## config.mk

```make
export PLATFORM = asap7
export DESIGN_NAME = sdram_pattern_tester
export DESIGN_NICKNAME = d
export VERILOG_FILES = /design/src/rtl/sdram_pattern_tester.sv
export SDC_FILE = /design/constraint.sdc
export NUM_CORES = 1
export LEC_CHECK = 0
export ABC_AREA = 0
export BUFFER_PORTS_ARGS = -buffer_cell BUFx2_ASAP7_75t_R
export CORE_ASPECT_RATIO = 1.75
export CORE_UTILIZATION = 50
export CORNER = BC
export DETAILED_ROUTE_END_ITERATION = 6
export PLACE_DENSITY = 0.76
export SYNTH_ARGS = -nofsm -noshare
export SYNTH_HDL_FRONTEND = slang
export SYNTH_SLANG_ARGS = --single-unit
```

## constraint.sdc

```tcl
# times in ps, capacitances in fF
create_clock -name iclk -period 437 [get_ports iclk]
set_input_delay 21.85 -clock iclk [delete_from_list [all_inputs] [get_ports iclk]]
set_output_delay 21.85 -clock iclk [all_outputs]
set_load 1 [all_outputs]
```

## src/rtl/sdram_pattern_tester.sv

```systemverilog
// Self-test engine for sdram_controller: writes an address-derived pattern over [START_ADDR..END_ADDR], then reads back and compares.
// Latency: one request per word per pass; a request issues two cycles after the previous ack, or on the cycle after istart.
// Backpressure: holds each req with stable address/data until the one-cycle ack, bounded by a per-request watchdog.
module sdram_pattern_tester #(
  parameter int                ADDR_W      = 22,
  parameter int                DATA_W      = 128,
  parameter logic [ADDR_W-1:0] START_ADDR  = '0,
  parameter logic [ADDR_W-1:0] END_ADDR    = ADDR_W'(255),
  parameter logic [31:0]       SEED        = 32'hA5C3_0F1E,
  parameter int                TIMEOUT_CYC = 1024
) (
  input  logic              iclk,
  input  logic              ireset,
  input  logic              istart,
  output logic              owrite_req,
  output logic [ADDR_W-1:0] owrite_address,
  output logic [DATA_W-1:0] owrite_data,
  input  logic              iwrite_ack,
  output logic              oread_req,
  output logic [ADDR_W-1:0] oread_address,
  input  logic [DATA_W-1:0] iread_data,
  input  logic              iread_ack,
  output logic              obusy,
  output logic              odone,
  output logic              opass,
  output logic              otimeout,
  output logic [15:0]       oerr_count,
  output logic [ADDR_W-1:0] ofirst_err_addr
);

  // The pattern is four 32-bit lanes, so the data path is fixed at 128 bits.
  if (DATA_W != 128) begin : g_bad_data_w
    $error("sdram_pattern_tester: DATA_W must be 128");
  end
  if (START_ADDR > END_ADDR) begin : g_bad_range
    $error("sdram_pattern_tester: START_ADDR must not exceed END_ADDR");
  end

  localparam int               WD_W    = $clog2(TIMEOUT_CYC) + 1;
  localparam logic [WD_W-1:0]  WD_LAST = WD_W'(TIMEOUT_CYC - 1);

  typedef enum logic [2:0] {
    S_IDLE, S_WR_REQ, S_WR_NEXT, S_RD_REQ, S_RD_CHECK, S_DONE
  } state_t;

  // Lanes alternate inverted/true pattern so adjacent data bits toggle.
  function automatic logic [127:0] pattern(input logic [ADDR_W-1:0] a);
    logic [31:0] p;
    p = 32'(a) ^ SEED;
    return {~p, p, ~p, p};
  endfunction

  state_t            state_q, state_d;
  logic [ADDR_W-1:0] addr_q, addr_d;
  logic [DATA_W-1:0] wdata_q, wdata_d;
  logic [DATA_W-1:0] capture_q, capture_d;
  logic [WD_W-1:0]   wdog_q, wdog_d;
  logic              wreq_q, wreq_d;
  logic              rreq_q, rreq_d;
  logic              busy_q, busy_d;
  logic              done_q, done_d;
  logic              pass_q, pass_d;
  logic              timeout_q, timeout_d;
  logic [15:0]       err_q, err_d;
  logic [ADDR_W-1:0] first_q, first_d;
  logic [ADDR_W-1:0] addr_inc;
  logic [15:0]       err_next;

  assign addr_inc = addr_q + ADDR_W'(1);

  // Next-state and next-output logic; wdata_q always tracks pattern(addr_q) once a run starts.
  always_comb begin
    state_d   = state_q;
    addr_d    = addr_q;
    wdata_d   = wdata_q;
    capture_d = capture_q;
    wdog_d    = wdog_q;
    wreq_d    = wreq_q;
    rreq_d    = rreq_q;
    busy_d    = busy_q;
    done_d    = done_q;
    pass_d    = pass_q;
    timeout_d = timeout_q;
    err_d     = err_q;
    first_d   = first_q;
    err_next  = err_q;
    case (state_q)
      S_IDLE, S_DONE: begin
        if (istart) begin
          addr_d    = START_ADDR;
          wdata_d   = pattern(START_ADDR);
          err_d     = '0;
          first_d   = '0;
          timeout_d = 1'b0;
          done_d    = 1'b0;
          pass_d    = 1'b0;
          busy_d    = 1'b1;
          wdog_d    = '0;
          wreq_d    = 1'b1;
          state_d   = S_WR_REQ;
        end
      end
      S_WR_REQ: begin
        // An ack arriving on the last watchdog cycle still completes normally.
        if (iwrite_ack) begin
          wreq_d  = 1'b0;
          state_d = S_WR_NEXT;
        end else if (wdog_q == WD_LAST) begin
          wreq_d    = 1'b0;
          timeout_d = 1'b1;
          busy_d    = 1'b0;
          done_d    = 1'b1;
          pass_d    = 1'b0;
          state_d   = S_DONE;
        end else begin
          wdog_d = wdog_q + WD_W'(1);
        end
      end
      S_WR_NEXT: begin
        wdog_d = '0;
        if (addr_q == END_ADDR) begin
          addr_d  = START_ADDR;
          wdata_d = pattern(START_ADDR);
          rreq_d  = 1'b1;
          state_d = S_RD_REQ;
        end else begin
          addr_d  = addr_inc;
          wdata_d = pattern(addr_inc);
          wreq_d  = 1'b1;
          state_d = S_WR_REQ;
        end
      end
      S_RD_REQ: begin
        if (iread_ack) begin
          capture_d = iread_data;
          rreq_d    = 1'b0;
          state_d   = S_RD_CHECK;
        end else if (wdog_q == WD_LAST) begin
          rreq_d    = 1'b0;
          timeout_d = 1'b1;
          busy_d    = 1'b0;
          done_d    = 1'b1;
          pass_d    = 1'b0;
          state_d   = S_DONE;
        end else begin
          wdog_d = wdog_q + WD_W'(1);
        end
      end
      S_RD_CHECK: begin
        if (capture_q != wdata_q) begin
          if (err_q != 16'hFFFF) begin
            err_next = err_q + 16'd1;
          end
          if (err_q == 16'd0) begin
            first_d = addr_q;
          end
        end
        err_d  = err_next;
        wdog_d = '0;
        if (addr_q == END_ADDR) begin
          busy_d  = 1'b0;
          done_d  = 1'b1;
          pass_d  = (err_next == 16'd0) && !timeout_q;
          state_d = S_DONE;
        end else begin
          addr_d  = addr_inc;
          wdata_d = pattern(addr_inc);
          rreq_d  = 1'b1;
          state_d = S_RD_REQ;
        end
      end
      default: begin
        wreq_d  = 1'b0;
        rreq_d  = 1'b0;
        busy_d  = 1'b0;
        state_d = S_IDLE;
      end
    endcase
  end

  // State and all registered outputs, cleared by synchronous reset.
  always_ff @(posedge iclk) begin
    if (ireset) begin
      state_q   <= S_IDLE;
      addr_q    <= '0;
      wdata_q   <= '0;
      capture_q <= '0;
      wdog_q    <= '0;
      wreq_q    <= 1'b0;
      rreq_q    <= 1'b0;
      busy_q    <= 1'b0;
      done_q    <= 1'b0;
      pass_q    <= 1'b0;
      timeout_q <= 1'b0;
      err_q     <= '0;
      first_q   <= '0;
    end else begin
      state_q   <= state_d;
      addr_q    <= addr_d;
      wdata_q   <= wdata_d;
      capture_q <= capture_d;
      wdog_q    <= wdog_d;
      wreq_q    <= wreq_d;
      rreq_q    <= rreq_d;
      busy_q    <= busy_d;
      done_q    <= done_d;
      pass_q    <= pass_d;
      timeout_q <= timeout_d;
      err_q     <= err_d;
      first_q   <= first_d;
    end
  end

  assign owrite_req      = wreq_q;
  assign owrite_address  = addr_q;
  assign owrite_data     = wdata_q;
  assign oread_req       = rreq_q;
  assign oread_address   = addr_q;
  assign obusy           = busy_q;
  assign odone           = done_q;
  assign opass           = pass_q;
  assign otimeout        = timeout_q;
  assign oerr_count      = err_q;
  assign ofirst_err_addr = first_q;

endmodule

```

# [Yosys cells after proc, flatten, opt, wreduce, memory -nomap -nowiden]
# Cells that the tools add are included.
[classes] muxes=55 bitwise=5 n_reduce_logical=24 n_addsub=3 n_eq_ne=20
[op_table] operator="128-bit two-way mux" count=3
[op_table] operator="128-bit case mux with 3 select lines" count=1
[op_table] operator="128-bit != test" count=1
[op_table] operator="22-bit two-way mux" count=5
[op_table] operator="22-bit case mux with 3 select lines" count=1
[op_table] operator="16-bit two-way mux" count=4
[op_table] operator="11-bit two-way mux" count=4
[op_table] operator="11-bit case mux with 4 select lines" count=1
[op_table] operator="22-bit case mux with 2 select lines" count=1
[op_table] operator="16-bit zero test" count=2
[op_table] operator="32-bit inverter" count=1
[op_table] operator="16-bit case mux with 2 select lines" count=1
[op_table] operator="22-bit by 1-bit adder with 22-bit output, second input constant" count=1
[op_table] operator="22-bit by 8-bit equality test with 1-bit output, second input constant" count=1
[op_table] operator="1-bit two-way mux" count=21
[op_table] operator="4-bit AND reduction" count=5
[op_table] operator="2-bit != test, second input constant" count=9
[op_table] operator="16-bit by 1-bit adder with 16-bit output, second input constant" count=1
[op_table] operator="16-bit != test, second input constant" count=1
[op_table] operator="10-bit inverter with 16-bit output" count=1
[op_table] operator="1-bit case mux with 4 select lines" count=4
[op_table] operator="3-bit two-way mux" count=5
[op_table] operator="3-bit case mux with 5 select lines" count=1
[op_table] operator="11-bit by 1-bit adder with 11-bit output, second input constant" count=1
[op_table] operator="other kinds (20)" count=31
[totals] output_inout_bits=216 elab_cells=120 in_bits=133 ff_bits=336

# [Longest topological paths before layout]
# Gate-level depths: netlist of run 1.
[logic_depth] word_depth=8 mapped_depth=12 ltp_nobuf=9

# [Worst setup path after synthesis of run 1]
# Ideal clock, no wire load.
[synth_timing] kind="reg-to-reg" startpoint="register addr_q[3], in the netlist oread_address[3]" endpoint="register wdata_q[117], in the netlist owrite_data[117]" setup_time_ps=14.9 n_path_buf=1 slack_ps=103.5 path_stages_with_launch=11 arrival_time_ps=318.6 path_cell_list="DFFHQNx1 -> OR5x1 -> BUFx3 -> OR4x2 -> OR4x2 -> OR4x2 -> OR4x2 -> OR2x6 -> XNOR2x1 -> AO221x1 -> INVx2"
[synth_between] elab_chain_cells=4
[synth_lines] item="from (decl)" line="54" text="logic [ADDR_W-1:0] addr_q, addr_d;"
[synth_lines] item="from (signal assigned)" line="199" text="addr_q <= addr_d;"
[synth_lines] item="22-bit by 1-bit adder with 22-bit output" line="69" text="assign addr_inc = addr_q + ADDR_W'(1);"
[synth_lines] item="32-bit inverter" line="50" text="return {~p, p, ~p, p};"
[synth_lines] item="128-bit two-way mux, on equally long branches" line="160, 121"
[synth_lines] item="128-bit case mux with 3 select lines" line="87" text="case (state_q)"
[synth_lines] item="to (signal assigned)" line="200" text="wdata_q <= wdata_d;"
[synth_lines] item="to (decl)" line="55" text="logic [DATA_W-1:0] wdata_q, wdata_d;"
# Several ways; a longest one is shown, not always the timed one. The select of a mux whose other input is x is not followed.
# A chain may end at the register's enable or synchronous reset.

# [Worst setup path after layout of run 1]
[layout_timing] startpoint="register state_q[0]" endpoint="register capture_q[36]"
[layout_between] elab_chain_cells=2
[layout_lines] item="from (decl)" line="53" text="state_t state_q, state_d;"
[layout_lines] item="from (signal assigned)" line="198" text="state_q <= state_d;"
[layout_lines] item="3-bit by 2-bit equality test with 1-bit output" line="87"
[layout_lines] item="2-bit AND reduction (no line)"
[layout_lines] item="to (signal assigned)" line="201" text="capture_q <= capture_d;"
[layout_lines] item="to (decl)" line="56" text="logic [DATA_W-1:0] capture_q, capture_d;"
# No other way between the ends.

==> impl_metrics.tcl, run 1 <==
set metrics [dict create \
    status "finished, violations left" \
    violations "slew limit, setup timing" \
    rr_worst_depth 5 \
    wl_m4_um 469 \
    num_io_pins 349 \
    required_ps 495 \
    reg2reg_to "capture_q[36]" \
    rows 93 \
    p_per_area_nw_per_um2 8791 \
    hp-start "iread_data[75]" \
    holdBufCountCts 278 \
    synth_top_cell_by_area "DFFHQNx1" \
    critPathArrivalTime_ps 515 \
    yosysTopAreaCellShare_pct 37.06 \
    yosys_warnings 1 \
    worstPathMaxFanout 140 \
    fin_hold_ws_ps 1.130 \
    grt_pass1_wl_mm 7.165 \
    endpoint_kind "register" \
    num_vias 14500 \
    wl_per_cell_um 2.338 \
    ys_seq_elements 231 \
    cp-start-kind "register" \
    worst-setup-path-type "reg -> reg" \
    r2r_slack_ps -20 \
    syn_to_final_growth_pct 22.78 \
    grt_pass1_vias 13480 \
    timing.rr.start "state_q[0]" \
    remaining_drc_errors 0 \
    hold_end "capture_q[75]" \
    setup_slack_ps -19.94 \
    drt_iter0_drc 430 \
    worstHoldPathCells 4 \
    numCtsBuffers 13 \
    hold_viol 0 \
    m2_length_mm 1.557 \
    place_inst 1747 \
    layoutNonFillerInstCount 2071 \
    via_per_inst 7.000 \
    htree_levels 1 \
    skew_ps 6.778 \
    cts_sinks 231 \
    netlist_area_um2 181.7 \
    slew_violations 93 \
    grtUsageTotal_pct 12.59 \
    leakage_nw 144.1 \
    clock_latency_ps 65 \
    clk_transition_reported_paths_ps 16 \
    cts_tree "done" \
    yosysUniqueCellTypes 40 \
    grt_max_degree 141 \
    first_pass_iters 4 \
    ys_seq_area_share_pct 37.06 \
    worstMarginPinSlew_ps 463.3 \
    maxCapViolCount 0 \
    postCtsSetupBuffers 0 \
    routed_wl_mm 4.843 \
    clock-root-buffer "BUFx8" \
    yosys-top-cells-area "DFFHQNx1 (37%), BUFx2 (9.1%), OA211x2 (9.0%)" \
    fin_crit_sh_pct 104.6 \
    p_total_w 0.001962 \
    synth_flop_cell "DFFHQNx1" \
    die-area_um2 446.7 \
    antenna_left 0 \
    layout.nets 2011 \
    slew_headroom_pct -44.77 \
    layout-drive-gt1-share_pct 53.37 \
    yosys.cell_count.top_type "DFFHQNx1" \
    avgSynthCellArea_um2 0.1269 \
    setup_violations 32 \
    dr_wl_m3_mm 2.535 \
    initial_core_util_pct 50.39 \
    dieHeight_um 27.22 \
    pre_cts_ws_ps 86.57 \
    n_antenna_cell 0 \
    ys_async_sr_fraction_pct 0 \
    finalWeightedCongestion 0.6030 \
    ctsLongestPathBuffers 3 \
    netlist_instances 1432 \
    overflow 0 \
    port-buffer-count 328 \
    dp_hpwl_mm 3.421 \
    top_layer "M7" \
    rsz0062_at_grt "false" \
    ir_drop_uv 3526 \
    synth_common_cells "DFFHQNx1 (231), BUFx2 (226), NAND2x1 (179)" \
    finish.utilization_pct 61.86 \
    core_um2 360.7 \
    cts_resized 0 \
    n_fill_cell 1748 \
    holdCritPathClass "in -> reg" \
    finalCriticalPeriod_ps 456.9 \
    die_w_um 16.41 \
    max_freq_ghz 2.188 \
]
## worst max path at each step
stage	to	depth (start not counted)	slack, ps	from
5_1_grt	capture_q[5]	7	66	state_q[0]
6_report	capture_q[36]	5	-20	state_q[0]
4_1_cts	owrite_data[117]	9	88	oread_address[1]
3_5_place_dp	owrite_data[117]	9	87	oread_address[1]
3_3_place_gp	owrite_data[117]	9	89	oread_address[1]
2_1_floorplan	owrite_data[117]	10	103	oread_address[3]
## through the flow
stage          instance area (um^2)  setup TNS (ps)
3_5_place_dp                  196.2               0
5_1_grt                       223.1               0
4_1_cts                       221.4               0
3_3_place_gp                  196.2               0
6_report                      223.1          -424.4
2_1_floorplan                 182.6               0
## placed cells by master, fill, tap and decap left out, types with 14 or more instances in the layout
cell type and count:
AND4x1 31, OA211x2 140, OR3x1 60, AND3x1 21
OA21x2 40, NAND2x1 179, XNOR2x2 100, INVx1 134
AOI21x1 41, AO21x1 44, AND2x2 25, BUFx2 631
NOR2x1 28, TIELOx1 20, DFFHQNx1 231, AND5x1 17
OR2x2 14, AO221x1 28
## critical path, stage by stage (launching register included)
cell,delay [ps]
DFFHQNx1,65
INVx1,38
NAND2x1,30
OR3x4,50
BUFx6f,33
OA211x2,84
## state kept, by name, summed over array words and instances (netlist names)
signal / count
capture_q: 128
owrite_data: 24
ofirst_err_addr: 22
oread_address: 21
oerr_count: 16
wdog_q: 11
state_q: 3
obusy: 1
odone: 1
opass: 1
oread_req: 1
otimeout: 1
owrite_req: 1
## layout make-up
class	instances	area (um^2)	area share (%)
inverters	137	6.036	2.705
flip-flops and latches	231	67.36	30.19
well taps	186	5.424	2.431
tie cells	20	0.8748	0.3921
clock inverters	4	0.4520	0.2026
multi-input cells	832	91.36	40.94
repair buffers	643	47.12	21.12
clock buffers	18	4.505	2.019
## power breakdown
group          switching [W]  total [W]  internal [W]
logic               0.000216   0.000478      0.000261
registers          0.0000495   0.000896      0.000847
clock network       0.000295   0.000588      0.000293
## routing by layer
| metal | vias up | track usage, % |
|---|---|---|
| M3 | 1048 | 27.71 |
| M1 | 5595 | - |
| M2 | 7617 | 25.49 |
| M6 | 2 | 0 |
| M4 | 234 | 3.003 |
| M5 | 2 | 4.484 |
| M7 | - | 0.2513 |
## kinds of logic (layout without fill, tap and decap cells)
family / after synthesis / in the layout / share of synthesized area, %
flops: 231 / 231 / 37.06
xor+xnor: 103 / 103 / 9.097
other cells: 1 / 20 / 0.02407
simple gates: 404 / 404 / 20.53
buf+inv: 368 / 802 / 12.67
compound gates: 325 / 325 / 20.62
Power figures use the tool's default switching activity.
==> inputs of run 2 (changes only) <==
--- a/config.mk
+++ b/config.mk
@@ -7,7 +7,7 @@
 export LEC_CHECK = 0
 export ABC_AREA = 0
 export BUFFER_PORTS_ARGS = -buffer_cell BUFx2_ASAP7_75t_R
-export CORE_ASPECT_RATIO = 1.75
+export CORE_ASPECT_RATIO = 1.2
 export CORE_UTILIZATION = 50
 export CORNER = BC
 export DETAILED_ROUTE_END_ITERATION = 6
==> constraint.sdc (replaced) <==
# times in ps, capacitances in fF
create_clock -name iclk -period 470 [get_ports iclk]
set_input_delay 23.5 -clock iclk [delete_from_list [all_inputs] [get_ports iclk]]
set_output_delay 23.5 -clock iclk [all_outputs]
set_load 1 [all_outputs]
==> run 2 against run 1 <==
The flow now finishes without violations. Sequential power is 6.7% lower. Die area is 0.59% lower. Count of clock-buffer cells in the layout is 28 higher. Via count is 7.8% higher. Non-clock buffer count is 96 higher. Critical endpoint is now capture_q[29].
==> impl_metrics.tcl, run 2 (synthesis gave the netlist of run 1 again) <==
set metrics [dict create \
    largest_reg_flops 128 \
    comb_power_share_pct 23.1 \
    finish.utilization_pct 64.23 \
    syn_to_final_growth_pct 27.36 \
    setup_slack_ps 87.75 \
    worstPathMaxFanout 103 \
    maxCapViolCount 0 \
    finalSetupTns_ps 0 \
    fin_crit_sh_pct 81.33 \
    holdCritPathClass "in -> reg" \
    initial_core_util_pct 50.43 \
    remaining_drc_errors 0 \
    mostFrequentLayoutCell "BUFx2" \
    rows 77 \
    cts_tree "done" \
    slew_violations 0 \
    num_io_pins 349 \
    n_antenna_cell 0 \
    cp-start-kind "register" \
    critPathArrivalTime_ps 450 \
    grt_pass1_vias 14210 \
    place_inst 1711 \
    finalCriticalPeriod_ps 382.3 \
    grt_pass1_wl_mm 7.698 \
    antenna_left 0 \
    rsz0062_at_grt "false" \
    die_w_um 19.40 \
    layoutNonFillerInstCount 2163 \
    clock-root-buffer "BUFx4" \
    layout-drive-gt1-share_pct 56.25 \
    n_fill_cell 1607 \
    switchingPower_w 0.0005329 \
    switching_share_pct 27.77 \
    internal_power_w 0.001386 \
    max_freq_ghz 2.616 \
    leakage_nw 152.0 \
    wl_per_cell_um 2.393 \
    dp_hpwl_mm 3.334 \
    skew_ps 7.613 \
    setup_violations 0 \
    layout.nets 2121 \
    crit_top_cell "NAND2x1" \
    slew_headroom_pct 9.249 \
    postCtsSetupBuffers 0 \
    endpoint_kind "register" \
    slowest_delay_ps 62 \
    finalWeightedCongestion 0.5882 \
    status "finished, final reports clean" \
    grt_max_degree 148 \
    largest_register "capture_q" \
    routed_wl_mm 5.177 \
    required_ps 538 \
    p_per_area_nw_per_um2 8290 \
    cts_sinks 231 \
    r2r_slack_ps 88 \
    ctsLongestPathBuffers 3 \
    dieHeight_um 22.89 \
    core_um2 360.4 \
    overflow 0 \
    hold_viol 0 \
    clock_latency_ps 78 \
    clk_transition_reported_paths_ps 13 \
    worstMarginPinSlew_ps 290.4 \
    slowest_stage "DFFHQNx1" \
    port-buffer-count 328 \
    drt_iter0_drc 432 \
    clkPwrFrac_pct 33.3 \
    path_cells "INVx1 -> NAND2x1 -> OR3x4 -> BUFx6f -> NAND2x1 -> OA211x2 -> BUFx2" \
    seq_power_share_pct 43.6 \
    num_vias 15630 \
    numCtsBuffers 27 \
    first_pass_iters 4 \
    ir_drop_uv 3002 \
    via_per_inst 7.227 \
    layout_common_cells "BUFx2 (740), DFFHQNx1 (231), NAND2x1 (179)" \
    worst-setup-path-type "reg -> reg" \
    pre_cts_ws_ps 95.52 \
    htree_levels 1 \
    die-area_um2 444.1 \
    grtUsageTotal_pct 13.37 \
]
==> run 2: power by group through the flow <==
stage	clock network, W	registers, W	logic (W)
after CTS	0.000633	0.000835	0.000428
final	0.000638	0.000836	0.000444
after floorplan	0	0.000840	0.000323
after global routing	0.000660	0.000837	0.000459
after detailed placement	0	0.000858	0.000375
after global placement	0	0.000858	0.000374
==> run 2: worst paths after layout <==
kind,start,end,depth (start not counted)
setup / recovery,state_q[0],capture_q[29],7
hold / removal,iread_data[19],capture_q[19],5
setup reg to reg,state_q[0],capture_q[29],7
hold reg to reg,odone,odone,1
==> run 2: cell type report <==
cell class | count | area (um^2) | share of cell area, %
sequential | 231 | 67.36 | 29.10
tap | 154 | 4.491 | 1.940
timing repair buffer | 739 | 54.12 | 23.38
tie | 20 | 0.8748 | 0.3780
multi-input combinational | 832 | 91.36 | 39.47
clock buffer | 46 | 6.634 | 2.866
inverter | 137 | 6.036 | 2.608
clock inverter | 4 | 0.5832 | 0.2520
==> run 2: worst max-delay path, delay by kind of cell, from the launching register on <==
family,cells,cell delay (ps)
buffers and inverters,3,91
AND/OR/NAND/NOR,3,115
AO/OA/AOI/OAI,1,25
flip-flops,1,62
==> run 2: what timing repair did <==
| action | 4_1_cts | 5_1_grt |
|---|---|---|
| hold buffers | 354 | 48 |
| resized for setup | 0 | 0 |
| hold endpoints to repair | 147 | 28 |
==> run 2: metrics by stage <==
| stage | total power [W] | hold slack (ps) | area, um^2 |
|---|---|---|---|
| after floorplan | 0.001164 | 34.58 | 182.6 |
| after global placement | 0.001232 | 37.61 | 194.9 |
| after detailed placement | 0.001234 | 37.71 | 194.9 |
| after CTS | 0.001896 | -32.63 | 228.0 |
| after global routing | 0.001956 | -0.04737 | 231.5 |
| final | 0.001919 | 3.558 | 231.5 |
==> run 2: routing by layer <==
layer  up-vias  track usage (%)  wire length, um
M1        5829                -                -
M2        8249            28.34             1712
M3        1309            28.60             2657
M4         246            3.974              592
M5           0            4.033              214
M6           0                0                0
M7           -                0                0
==> inputs of run 3 (changes only) <==
==> constraint.sdc (replaced) <==
# times in ps, capacitances in fF
create_clock -name iclk -period 360 [get_ports iclk]
set_input_delay 18 -clock iclk [delete_from_list [all_inputs] [get_ports iclk]]
set_output_delay 18 -clock iclk [all_outputs]
set_load 1 [all_outputs]
==> run 3 against run 2 <==
The flow now finishes with violations (hold timing, setup timing). Utilization up 2.5 points. Cell area is 3.9% higher. Fmax increased by 5.1%. Hold slack worse by 4.2 ps. Sequential share of layout area down 1.1 points. Register-to-register slack got worse by 91 ps. Global-route usage increased by 0.17 points. Largest cell class unchanged. Clock power grew 32%. Power rose by 34%.
==> impl_metrics.tcl, run 3 (synthesis gave the netlist of run 1 again) <==
set metrics [dict create \
    overflow 0 \
    max_freq_ghz 2.750 \
    critPathArrivalTime_ps 429 \
    violations "hold timing, setup timing" \
    port-buffer-count 328 \
    switching_share_pct 27.75 \
    leakage_nw 158.7 \
    dr_wl_m3_mm 3.048 \
    setup_slack_ps -3.656 \
    m2_length_mm 1.850 \
    holdCritPathClass "in -> reg" \
    comb_power_share_pct 24.9 \
    clkPwrFrac_pct 32.7 \
    worstMarginPinSlew_ps 280.5 \
    via_per_inst 7.400 \
    fin_hold_ws_ps -0.6071 \
    layout.nets 2242 \
    grtUsageTotal_pct 13.55 \
    routed_wl_mm 5.931 \
    dieHeight_um 22.89 \
    largest_register "capture_q" \
    layout_common_cells "BUFx2 (847), DFFHQNx1 (231), NAND2x1 (179)" \
    num_io_pins 349 \
    grt_max_degree 119 \
    worstPathMaxFanout 118 \
    clk_transition_reported_paths_ps 15 \
    dp_hpwl_mm 3.467 \
    core_um2 360.4 \
    die_w_um 19.40 \
    clock-root-buffer "BUFx4" \
    remaining_drc_errors 0 \
    maxCapViolCount 0 \
    wl_m4_um 719 \
    rows 77 \
    die-area_um2 444.1 \
    syn_to_final_growth_pct 32.27 \
    drt_iter0_drc 465 \
    status "finished, violations left" \
    switchingPower_w 0.0007110 \
    finalCriticalPeriod_ps 363.7 \
    slew_headroom_pct 12.35 \
    seq_power_share_pct 42.3 \
    required_ps 425 \
    internal_power_w 0.001851 \
    finalWeightedCongestion 0.6001 \
    htree_levels 1 \
    endpoint_kind "register" \
    pre_cts_ws_ps 37.19 \
    n_fill_cell 1507 \
    numCtsBuffers 26 \
    finish.utilization_pct 66.71 \
    cts_resized 0 \
    antenna_left 0 \
    ctsLongestPathBuffers 3 \
    n_antenna_cell 0 \
    cts_sinks 231 \
    clock_latency_ps 75 \
    ir_drop_uv 3338 \
    num_vias 16890 \
    cp-start-kind "register" \
    hold_viol 1 \
    largest_reg_flops 128 \
    setup_violations 2 \
    p_per_area_nw_per_um2 10660 \
    cts_tree "done" \
    fin_crit_sh_pct 101.0 \
    grt_pass1_vias 14180 \
    initial_core_util_pct 50.43 \
    wl_per_cell_um 2.599 \
    mostFrequentLayoutCell "BUFx2" \
    first_pass_iters 4 \
    worst-setup-path-type "reg -> reg" \
    slew_violations 0 \
    skew_ps 6.709 \
    grt_pass1_wl_mm 7.785 \
    layout-drive-gt1-share_pct 58.69 \
]
run 3: metal layers:
metal | GRT usage, % | vias to the layer above | part of all wire, %
M7 | 0 | - | 0.10
M6 | 0 | 2 | 0
M5 | 3.425 | 2 | 5.1
M4 | 3.774 | 297 | 12
M3 | 29.23 | 1681 | 51
M2 | 29.20 | 8835 | 31
M1 | - | 6070 | -
run 3: stage by stage:
step	instances	setup TNS [ps]	area (um^2)	power [W]
global route	2282	-22.47	240.4	0.002604
finish	2282	-3.781	240.4	0.002562
global placement	1727	0	196.5	0.001623
floorplan	1451	0	182.6	0.001519
detailed placement	1727	0	196.5	0.001626
CTS	2131	0	229.4	0.002489
run 3: worst max-delay path, stage by stage (launching register included):
cell and delay [ps]:
DFFHQNx1 49, BUFx3 26, NAND2x1 21, OR3x4 51, BUFx6f 33, NAND2x1 39, OA211x2 27, BUFx2 15
run 3: final timing paths:
kind | from | end | slack (ps) | cells past startpoint
setup / recovery | state_q[2] | capture_q[54] | -4 | 7
hold / removal | iread_data[86] | capture_q[86] | -0.6 | 5
setup reg to reg | state_q[2] | capture_q[54] | -4 | 7
hold reg to reg | odone | odone | 39 | 1
run 3: area by class of cell:
type | count | area [um^2] | area share [%]
Multi-Input combinational cell | 832 | 91.36 | 38.00
Tap cell | 154 | 4.491 | 1.868
Inverter | 137 | 6.036 | 2.511
Sequential cell | 231 | 67.36 | 28.02
Clock buffer | 47 | 6.911 | 2.875
Timing Repair Buffer | 861 | 63.36 | 26.36
Tie cell | 20 | 0.8748 | 0.3639
run 3: power groups by stage:
stage	clock, W	sequential (W)	combinational [W]
6_report	0.000839	0.00108	0.000639
5_1_grt	0.000861	0.00109	0.000657
4_1_cts	0.000824	0.00108	0.000582
3_5_place_dp	0	0.00111	0.000513
3_3_place_gp	0	0.00111	0.000510
2_1_floorplan	0	0.00110	0.000422
run 3: what timing repair did:
| item | 4_1_cts | 5_1_grt |
|---|---|---|
| endpoints found under the hold margin | 159 | 141 |
| setup buffers | 0 | 0 |
| hold buffers | 357 | 151 |
